$ cat src/rtl/keypad_scanner.sv
// keypad_scanner: column-scanning 4x4 keypad decoder with debounced press and release.
// Defining KEYPAD_REPEAT_EN adds auto-repeat strobes while a key stays held.
module keypad_scanner #(
   parameter int SCAN_DIV     = 4096,
   parameter int DEBOUNCE     = 8,
   parameter int REPEAT_DELAY = 64,
   parameter int REPEAT_RATE  = 16
) (
   input  logic       clock,
   input  logic       reset,
   input  logic [3:0] Row,
   output logic [3:0] Col,
   output logic [3:0] key_code,
   output logic       key_valid,
   output logic       key_held
);

   localparam int DIV_W = (SCAN_DIV > 2) ? $clog2(SCAN_DIV) : 1;
   localparam int CNT_W = $clog2(DEBOUNCE + 1);
   localparam logic [DIV_W-1:0] DIV_LAST = DIV_W'(SCAN_DIV - 1);
   localparam logic [CNT_W-1:0] CNT_LAST = CNT_W'(DEBOUNCE - 1);

   if (SCAN_DIV < 2 || DEBOUNCE < 1 || REPEAT_DELAY < 1 || REPEAT_RATE < 1) begin : g_param_check
      $error("keypad_scanner: illegal parameter value");
   end

`ifdef KEYPAD_REPEAT_EN
   localparam int REP_W = $clog2(REPEAT_DELAY + REPEAT_RATE);
   localparam logic [REP_W-1:0] REP_FIRST  = REP_W'(REPEAT_DELAY - 1);
   localparam logic [REP_W-1:0] REP_WRAP   = REP_W'(REPEAT_DELAY + REPEAT_RATE - 1);
   localparam logic [REP_W-1:0] REP_RESUME = REP_W'(REPEAT_DELAY);
   logic [REP_W-1:0] rep_cnt;
`endif

   typedef enum logic [1:0] {SCAN, PRESS, HELD} state_t;

   state_t           state;
   logic [DIV_W-1:0] div;
   logic [CNT_W-1:0] press_cnt;
   logic [CNT_W-1:0] rel_cnt;
   logic [1:0]       col_idx;
   logic [1:0]       row_idx;
   logic [1:0]       row_enc;
   logic [1:0]       col_enc;
   logic [3:0]       col_next;
   logic             tick;
   logic             row_hit;

   assign tick     = (div == DIV_LAST);
   assign row_hit  = Row[row_idx];
   assign col_next = {Col[2:0], Col[3]};

   // Lowest set row wins when several keys share the driven column.
   always_comb begin
      row_enc = 2'd0;
      if (Row[0])      row_enc = 2'd0;
      else if (Row[1]) row_enc = 2'd1;
      else if (Row[2]) row_enc = 2'd2;
      else if (Row[3]) row_enc = 2'd3;
   end

   always_comb begin
      col_enc = 2'd0;
      if (Col[0])      col_enc = 2'd0;
      else if (Col[1]) col_enc = 2'd1;
      else if (Col[2]) col_enc = 2'd2;
      else if (Col[3]) col_enc = 2'd3;
   end

   // Rows are only looked at on the last cycle of a slot so the column drive has settled.
   always_ff @(posedge clock) begin
      if (reset) begin
         state     <= SCAN;
         div       <= '0;
         press_cnt <= '0;
         rel_cnt   <= '0;
         col_idx   <= 2'd0;
         row_idx   <= 2'd0;
         Col       <= 4'b0001;
         key_code  <= 4'h0;
         key_valid <= 1'b0;
         key_held  <= 1'b0;
`ifdef KEYPAD_REPEAT_EN
         rep_cnt   <= '0;
`endif
      end else begin
         key_valid <= 1'b0;
         div       <= tick ? '0 : div + 1'b1;
         if (tick) begin
            unique case (state)
               SCAN: begin
                  if (Row == 4'b0000) begin
                     Col <= col_next;
                  end else begin
                     col_idx <= col_enc;
                     row_idx <= row_enc;
                     if (DEBOUNCE == 1) begin
                        key_code  <= {col_enc, row_enc};
                        key_valid <= 1'b1;
                        key_held  <= 1'b1;
                        rel_cnt   <= '0;
                        state     <= HELD;
`ifdef KEYPAD_REPEAT_EN
                        rep_cnt   <= '0;
`endif
                     end else begin
                        press_cnt <= CNT_W'(1);
                        state     <= PRESS;
                     end
                  end
               end
               PRESS: begin
                  if (!row_hit) begin
                     press_cnt <= '0;
                     Col       <= col_next;
                     state     <= SCAN;
                  end else if (press_cnt == CNT_LAST) begin
                     press_cnt <= '0;
                     key_code  <= {col_idx, row_idx};
                     key_valid <= 1'b1;
                     key_held  <= 1'b1;
                     rel_cnt   <= '0;
                     state     <= HELD;
`ifdef KEYPAD_REPEAT_EN
                     rep_cnt   <= '0;
`endif
                  end else begin
                     press_cnt <= press_cnt + 1'b1;
                  end
               end
               HELD: begin
                  if (row_hit) begin
                     rel_cnt <= '0;
                  end else if (rel_cnt == CNT_LAST) begin
                     rel_cnt  <= '0;
                     key_held <= 1'b0;
                     Col      <= col_next;
                     state    <= SCAN;
                  end else begin
                     rel_cnt <= rel_cnt + 1'b1;
                  end
`ifdef KEYPAD_REPEAT_EN
                  // First repeat after REPEAT_DELAY ticks, then cycle back every REPEAT_RATE ticks.
                  if (!row_hit) begin
                     rep_cnt <= '0;
                  end else if (rep_cnt == REP_FIRST) begin
                     key_valid <= 1'b1;
                     rep_cnt   <= rep_cnt + 1'b1;
                  end else if (rep_cnt == REP_WRAP) begin
                     key_valid <= 1'b1;
                     rep_cnt   <= REP_RESUME;
                  end else begin
                     rep_cnt <= rep_cnt + 1'b1;
                  end
`endif
               end
               default: state <= SCAN;
            endcase
         end
      end
   end

endmodule
$ cat config.mk
export PLATFORM = asap7
export DESIGN_NAME = keypad_scanner
export DESIGN_NICKNAME = d
export VERILOG_FILES = /design/src/rtl/keypad_scanner.sv
export SDC_FILE = /design/constraint.sdc
export NUM_CORES = 1
export LEC_CHECK = 0
export BUFFER_PORTS_ARGS = -buffer_cell BUFx2_ASAP7_75t_R
export CORE_MARGIN = 2
export CORE_UTILIZATION = 47
export CORNER = BC
export DETAILED_ROUTE_END_ITERATION = 16
export PLACE_DENSITY = 0.67
export REMOVE_ABC_BUFFERS = 1
export SYNTH_ARGS = -nofsm -noshare
export SYNTH_HDL_FRONTEND = slang
export SYNTH_SLANG_ARGS = --single-unit
$ cat constraint.sdc
# times in ps, capacitances in fF
create_clock -name clock -period 610 [get_ports clock]
set_input_delay 91.5 -clock clock [delete_from_list [all_inputs] [get_ports clock]]
set_output_delay 91.5 -clock clock [all_outputs]
set_load 2 [all_outputs]
$ cat asap7_excerpts/config.mk
# Excerpt of asap7/config.mk
# The design's config.mk overrides what is set with ?=.
export DONT_USE_CELLS          = *x1p*_ASAP7* *xp*_ASAP7*
export DONT_USE_CELLS          += SDF* ICG*
export MIN_ROUTING_LAYER       ?= M2
export MIN_CLK_ROUTING_LAYER   ?= M4
export MAX_ROUTING_LAYER       ?= M7
$ cat asap7_excerpts/tech.lef
# Excerpt of asap7/lef/asap7_tech_1x_201209.lef
LAYER M2
  TYPE ROUTING ;
  DIRECTION HORIZONTAL ;
  WIDTH 0.018 ;
  PITCH 0.045 0.036 ;
END M2
LAYER M3
  TYPE ROUTING ;
  DIRECTION VERTICAL ;
  PITCH 0.036 ;
  WIDTH 0.018 ;
END M3
LAYER M4
  TYPE ROUTING ;
  DIRECTION HORIZONTAL ;
  PITCH 0.048 ;
  WIDTH 0.024 ;
END M4
LAYER M5
  TYPE ROUTING ;
  DIRECTION VERTICAL ;
  PITCH 0.048 ;
  WIDTH 0.024 ;
END M5
LAYER M6
  TYPE ROUTING ;
  DIRECTION HORIZONTAL ;
  PITCH 0.064 ;
  WIDTH 0.032 ;
END M6
LAYER M7
  TYPE ROUTING ;
  DIRECTION VERTICAL ;
  PITCH 0.064 ;
  WIDTH 0.032 ;
  TYPE ROUTING ;
  DIRECTION VERTICAL ;
END M7
# Excerpt of asap7/lef/asap7sc7p5t_28_R_1x_220121a.lef
SITE asap7sc7p5t
  CLASS CORE ;
  SIZE 0.054 BY 0.270 ;
END asap7sc7p5t
$ cat asap7_excerpts/setRC.tcl
# Excerpt of asap7/setRC.tcl
# kohm/um and fF/um, for estimates until the routed wires are extracted.
set_layer_rc -layer M2 -resistance 4.62311E-02 -capacitance 1.84542E-01
set_layer_rc -layer M3 -resistance 3.63251E-02 -capacitance 1.53955E-01
set_layer_rc -layer M4 -resistance 2.03083E-02 -capacitance 1.89434E-01
set_layer_rc -layer M5 -resistance 1.93005E-02 -capacitance 1.71593E-01
set_layer_rc -layer M6 -resistance 1.18619E-02 -capacitance 1.76146E-01
set_layer_rc -layer M7 -resistance 1.25311E-02 -capacitance 1.47030E-01
set_wire_rc -signal -resistance 3.23151E-02 -capacitance 1.73323E-01
set_wire_rc -clock -resistance 5.13971E-02 -capacitance 1.44549E-01
$ cat asap7_excerpts/cells.lib
/* Parts of the Liberty data used for synthesis and timing (excerpt, values as in the source).
   Cells: for some kinds of gate, the type with the most instances after synthesis. It also covers
   part of the worst setup path after synthesis. Some of that path's arcs have their delay table, in
   full. Units and nominal conditions, the same in each file, are given once. Everything else is
   left out. */
/* asap7/lib/NLDM/asap7sc7p5t_INVBUF_RVT_FF_nldm_220122.lib.gz */
library (asap7sc7p5t_INVBUF_RVT_FF_nldm_211120) {
  delay_model : table_lookup;
  capacitive_load_unit (1,ff);
  leakage_power_unit : "1pW";
  time_unit : "1ps";
  voltage_unit : "1V";
  nom_temperature : 0;
  nom_voltage : 0.77;
  operating_conditions (PVT_0P77V_0C) {
    process : 1;
    temperature : 0;
    voltage : 0.77;
  }
  lu_table_template (delay_template_7x7_x1) {
    variable_1 : input_net_transition;
    variable_2 : total_output_net_capacitance;
  }
  cell (BUFx6f_ASAP7_75t_R) {
    area : 0.1458;
    pin (Y) {
      direction : output;
      function : "A";
      max_capacitance : 184.32;
      timing () {
        related_pin : "A";
        timing_sense : positive_unate;
        timing_type : combinational;
        cell_fall (delay_template_7x7_x1) {
          index_1 ("5, 10, 20, 40, 80, 160, 320");
          index_2 ("2.88, 5.76, 11.52, 23.04, 46.08, 92.16, 184.32");
          values ( \
            "11.6621, 13.293, 16.0337, 20.8956, 30.1405, 48.369, 84.7359", \
            "13.3651, 14.9841, 17.745, 22.5971, 31.841, 50.0699, 86.4332", \
            "16.4406, 18.0847, 20.795, 25.6444, 34.9128, 53.1437, 89.5148", \
            "20.8547, 22.59, 25.426, 30.38, 39.6808, 57.9089, 94.2168", \
            "27.0463, 28.9333, 31.9833, 37.1106, 46.4456, 64.7215, 101.006", \
            "35.7222, 37.8226, 41.1084, 46.4533, 55.8543, 74.0139, 110.301", \
            "48.2373, 50.5824, 54.2681, 60.1279, 69.7688, 87.9994, 124.265" \
          );
        }
      }
    }
    pin (A) {
      direction : input;
      capacitance : 1.33316;
      rise_capacitance : 1.33316;
      fall_capacitance : 1.32962;
    }
  }
  cell (INVx1_ASAP7_75t_R) {
    area : 0.04374;
    leakage_power () {
      value : 32.6162;
    }
    pin (Y) {
      direction : output;
      function : "!A";
      max_capacitance : 46.08;
    }
    pin (A) {
      direction : input;
      capacitance : 0.683716;
      rise_capacitance : 0.683678;
      fall_capacitance : 0.683716;
    }
  }
}
/* asap7/lib/NLDM/asap7sc7p5t_SIMPLE_RVT_FF_nldm_211120.lib.gz */
library (asap7sc7p5t_SIMPLE_RVT_FF_nldm_250407) {
  lu_table_template (delay_template_7x7) {
    variable_1 : input_net_transition;
    variable_2 : total_output_net_capacitance;
  }
  cell (NAND2x1_ASAP7_75t_R) {
    area : 0.08748;
    cell_leakage_power : 73.0228;
    leakage_power () {
      value : 73.0228;
    }
    pin (Y) {
      direction : output;
      function : "(!A) + (!B)";
      max_capacitance : 46.08;
    }
    pin (A) {
      direction : input;
      capacitance : 1.07898;
      rise_capacitance : 1.07898;
      fall_capacitance : 1.04531;
    }
    pin (B) {
      direction : input;
      capacitance : 1.08055;
      rise_capacitance : 1.07894;
      fall_capacitance : 1.08055;
    }
  }
  cell (OR4x1_ASAP7_75t_R) {
    area : 0.10206;
    pin (Y) {
      direction : output;
      function : "(A) + (B) + (C) + (D)";
      max_capacitance : 46.08;
      timing () {
        related_pin : "D";
        timing_sense : positive_unate;
        timing_type : combinational;
        cell_fall (delay_template_7x7) {
          index_1 ("5, 10, 20, 40, 80, 160, 320");
          index_2 ("0.72, 1.44, 2.88, 5.76, 11.52, 23.04, 46.08");
          values ( \
            "25.4774, 28.3551, 33.0621, 40.9857, 55.1036, 82.0395, 135.341", \
            "26.2724, 29.148, 33.85, 41.7729, 55.8902, 82.8226, 136.125", \
            "27.7786, 30.6621, 35.3639, 43.2724, 57.4055, 84.3501, 137.654", \
            "30.1552, 33.0999, 37.8695, 45.8455, 59.9948, 86.9274, 140.229", \
            "33.5614, 36.5843, 41.473, 49.6212, 63.9987, 91.0379, 144.367", \
            "39.403, 42.5948, 47.7187, 56.1561, 70.6351, 97.8213, 151.307", \
            "50.4451, 53.9127, 59.4377, 68.282, 83.3181, 110.779, 164.325" \
          );
        }
      }
    }
    pin (A) {
      direction : input;
      capacitance : 0.65693;
      rise_capacitance : 0.65693;
      fall_capacitance : 0.65538;
    }
    pin (B) {
      direction : input;
      capacitance : 0.613645;
      rise_capacitance : 0.602144;
      fall_capacitance : 0.613645;
    }
    pin (C) {
      direction : input;
      capacitance : 0.612334;
      rise_capacitance : 0.599666;
      fall_capacitance : 0.612334;
    }
    pin (D) {
      direction : input;
      capacitance : 0.630443;
      rise_capacitance : 0.61667;
      fall_capacitance : 0.630443;
    }
  }
}
/* asap7/lib/NLDM/asap7sc7p5t_SEQ_RVT_FF_nldm_220123.lib */
library (asap7sc7p5t_SEQ_RVT_FF_nldm_220123) {
  cell (DFFHQNx1_ASAP7_75t_R) {
    area : 0.2916;
    leakage_power () {
      value : 150.698;
    }
    pin (QN) {
      direction : output;
      function : "IQN";
      max_capacitance : 46.08;
    }
    pin (CLK) {
      direction : input;
      capacitance : 0.52201;
      rise_capacitance : 0.517449;
      fall_capacitance : 0.52201;
    }
    pin (D) {
      direction : input;
      capacitance : 0.62135;
      rise_capacitance : 0.62135;
      fall_capacitance : 0.619256;
    }
    ff (IQN,IQNN) {
      clocked_on : "CLK";
      next_state : "!D";
    }
  }
}
* Use of the excerpt's cells after synthesis
Instances and area:
- DFFHQNx1 | number 36, area 10.498 µm²
- INVx1 | number 24, area 1.050 µm²
- NAND2x1 | number 22, area 1.925 µm²
- OR4x1 | number 8, area 0.816 µm²
- BUFx6f | number 1, area 0.146 µm²
- types not in the excerpt (24) | number 116, area 12.203 µm²
- total | number 207, area 26.638 µm²

* Slew, load and delay along the worst setup path after synthesis
No wires, ideal clock.
Launch: kind reg2reg, clock arrival at the launching flip-flop 0.0 ps
Arcs:
- DFFHQNx1 | arc CLK->QN, transitions rise->fall, input slew 0.0 ps, fanout 5, output load 4.18 fF, arc delay 44.0 ps
- OR4x2 | arc A->Y, transitions fall->fall, input slew 30.8 ps, fanout 6, output load 4.10 fF, arc delay 40.1 ps
- OR4x2 | arc C->Y, transitions fall->fall, input slew 19.2 ps, fanout 5, output load 4.33 fF, arc delay 39.5 ps
- OR3x2 | arc C->Y, transitions fall->fall, input slew 19.7 ps, fanout 7, output load 5.33 fF, arc delay 33.9 ps
- OR3x1 | arc B->Y, transitions fall->fall, input slew 20.2 ps, fanout 1, output load 1.33 fF, arc delay 24.7 ps
- BUFx6f | arc A->Y, transitions fall->fall, input slew 11.7 ps, fanout 8, output load 6.67 fF, arc delay 15.9 ps
- OR4x1 | arc D->Y, transitions fall->fall, input slew 9.1 ps, fanout 1, output load 1.09 fF, arc delay 27.6 ps
- AOI21x1 | arc A2->Y, transitions fall->rise, input slew 11.9 ps, fanout 1, output load 0.62 fF, arc delay 8.8 ps
End of the path: arrival 234.6 ps, required time 595.8 ps, path slack 361.1 ps

==> results.py <==
metrics = {
    "sta": {
        "max_slew_margin": 0.617,
        "rsz0062_at_grt": "false",
        "period_share": 0.454,
        "hold_violations": 0,
        "tns_ps": 0,
        "whs_ps": 41.2,
        "fin_ws_ps": 333,
        "setup_viol": 0,
        "finClkSkew_ps": 2.86,
        "fmax_ghz": 3.61,
        "worstMarginPinSlew_ps": 123,
        "fin_crit_ps": 277,
        "maxSlewViolCount": 0,
    },
    "setup_path": {
        "endpoint_kind": "register",
        "rrSetupSlack_ps": 333,
        "path_cells": "OR4x2 -> OR4x2 -> OR3x2 -> OR3x1 -> OR4x1 -> AOI21x1",
        "crit_arrival_ps": 305,
        "path_delay_family": "simple AND/OR/NAND/NOR gates",
        "crit_fanout": 16,
        "crit_slowest_cell": "DFFHQNx1",
        "cp-start-kind": "register",
        "critPathKind": "register to register",
        "required_ps": 637,
        "path_buf_inv": 0,
        "cpMostUsedCell": "OR4x2",
        "cpPeakStageDelay_ps": 51,
    },
    "route": {
        "drt_iter0_drc": 45,
        "wire_per_inst_um": 1.64,
        "drt-m2-wl_um": 180,
        "via_per_inst": 6.49,
        "ant_nets": 0,
        "routed-wl-m3_um": 229,
        "dr.pass1.iters": 4,
        "drt-total-wl_um": 452,
        "top_layer": "M5",
        "wl_m4_um": 29,
        "num_vias": 1785,
        "post-route-drc-count": 0,
    },
    "cells_and_area": {
        "final_cells": 275,
        "drive_gt1_frac": 0.285,
        "antennaDiodeCount": 0,
        "fillers": 292,
        "final_cell_area_um2": 29.3,
        "syn_to_final_growth_pct": 10.0,
        "fin_util": 0.539,
        "nNetsFinal": 226,
    },
    "synthesis": {
        "synth-main-ff-cell": "DFFHQNx1",
        "synth_seq_cells": 36,
        "seq_area_frac_synth": 0.394,
        "synth.most_common_cell": "DFFHQNx1",
        "synth.cell_area_um2": 26.6,
        "yosys_warnings": 1,
        "ys_top_cells_by_count": "DFFHQNx1, INVx1, NAND2x1",
        "yosys.area.top_type": "DFFHQNx1",
        "yosysTopAreaCellShare": 0.394,
        "synth.avg_cell_area_um2": 0.129,
        "synth_area_leaders": "DFFHQNx1, NAND2x1, OA211x2",
        "ys_types": 29,
        "async_flop_share": 0,
        "netlist_instances": 207,
    },
    "power_and_ir_drop": {
        "p_comb_frac": 0.043,
        "internal-power_mw": 0.117,
        "pwr-share-seq": 0.593,
        "p_leak_nw": 18.0,
        "power_density_mw_per_mm2": 5170,
        "p_sw_mw": 0.0347,
        "p_total_mw": 0.151,
        "ir_worst_vdd_v": 0.00110,
        "sw_frac_of_total": 0.229,
        "p_clk_frac": 0.363,
    },
    "cts": {
        "htreeDepth": 2,
        "cts.path.max_buffers": 2,
        "root_buffer": "BUFx2",
        "cts_setup_buffers": 0,
        "hold_buffers": 0,
        "cts_sinks": 36,
        "numCtsBuffers": 5,
        "insertion_delay_ps": 38,
        "cts_tree": "done",
        "cts-resized-gates": 0,
        "clk_pin_slew_ps": 24,
    },
    "placement": {
        "dp_hpwl_um": 344,
        "gp_congestion": 0.571,
        "dp.cells": 267,
        "placed_area_um2": 28.6,
        "dp_slack_ps": 336,
        "io_buffers": 15,
    },
    "global_routing": {
        "grt-ovfl-total": 0,
        "grt_usage": 0.0417,
        "grt_pass1_wl_um": 750,
        "grt_max_degree": 28,
        "grt_pass1_vias": 1680,
    },
    "min_path": {
        "hold_class": "register to register",
    },
    "floorplan": {
        "coreArea_um2": 54.3,
        "start_util": 0.490,
        "die_height_um": 11.5,
        "die_area_um2": 133,
        "rows": 27,
        "die_w_um": 11.5,
        "io_pins": 16,
    },
    "run": {
        "cap_violations": 0,
    },
    "run_status": {
        "outcome": "completed",
    },
}
[state kept, by name (all words and copies together) (netlist names)]
signal     flops
state          2
col_idx        2
press_cnt      4
key_valid      1
key_code       4
row_idx        2
rel_cnt        4
key_held       1
div           12
Col            4
[cell usage in the layout, fill, tap and decap left out, drive strengths merged, types with 2 or more instances in the layout]
cell type  count
AND2          10
AO221          3
INV           25
AO21          14
OA21           4
AO211          2
OA211         12
NOR2           6
DFFHQN        36
BUF           22
AOI21          8
AOI211         2
AND3          14
NAND2         22
OR3           13
OAI21          5
OR4           10
XOR2           3
OR2            4
[worst min-delay path, cell delays in order, from the launching register on]
cell and delay [ps]:
DFFHQNx1 37, INVx1 7, AND3x1 11
[power by group through the flow]
stage          Sequential, mW  Clock, mW  Combinational (mW)
4_1_cts                0.0899     0.0558             0.00654
3_3_place_gp           0.0935          0             0.00643
3_5_place_dp           0.0935          0             0.00653
2_1_floorplan          0.0935          0             0.00412
5_1_grt                0.0900     0.0585             0.00682
6_report               0.0899     0.0551             0.00654
[worst paths after layout]
kind	startpoint	end	depth (start not counted)
hold reg to reg	rel_cnt[3]	rel_cnt[3]	2
hold / removal	rel_cnt[3]	rel_cnt[3]	2
setup / recovery	div[0]	row_idx[1]	6
setup reg to reg	div[0]	row_idx[1]	6
[kinds of logic (layout without fill, tap and decap cells)]
family                    after synthesis  after routing  share of synthesized area
AOI/OAI and AO/OA                      54             54                      0.244
xor gates and xnor gates                3              3                     0.0181
buffers and inverters                  33             47                     0.0673
DFF                                    36             36                      0.394
and+or+nand+nor                        81             81                      0.277
[layer usage]
metal | GRT usage | vias to the layer above
M1 | - | 746
M2 | 0.0913 | 941
M3 | 0.0842 | 81
M4 | 0.0145 | 17
M5 | 0.0116 | 0
M6 | 0 | 0
M7 | 0 | -
[area by class of cell]
type | count | area (um2) | share of cell area
flip-flops and latches | 36 | 10.5 | 0.358
inverters | 24 | 1.05 | 0.0358
clock inverters | 1 | 0.0729 | 0.00249
repair buffers | 15 | 1.09 | 0.0373
well taps | 54 | 1.57 | 0.0537
multi-input cells | 138 | 14.3 | 0.490
clock buffers | 7 | 0.671 | 0.0229
Power figures use the tool's default switching activity.
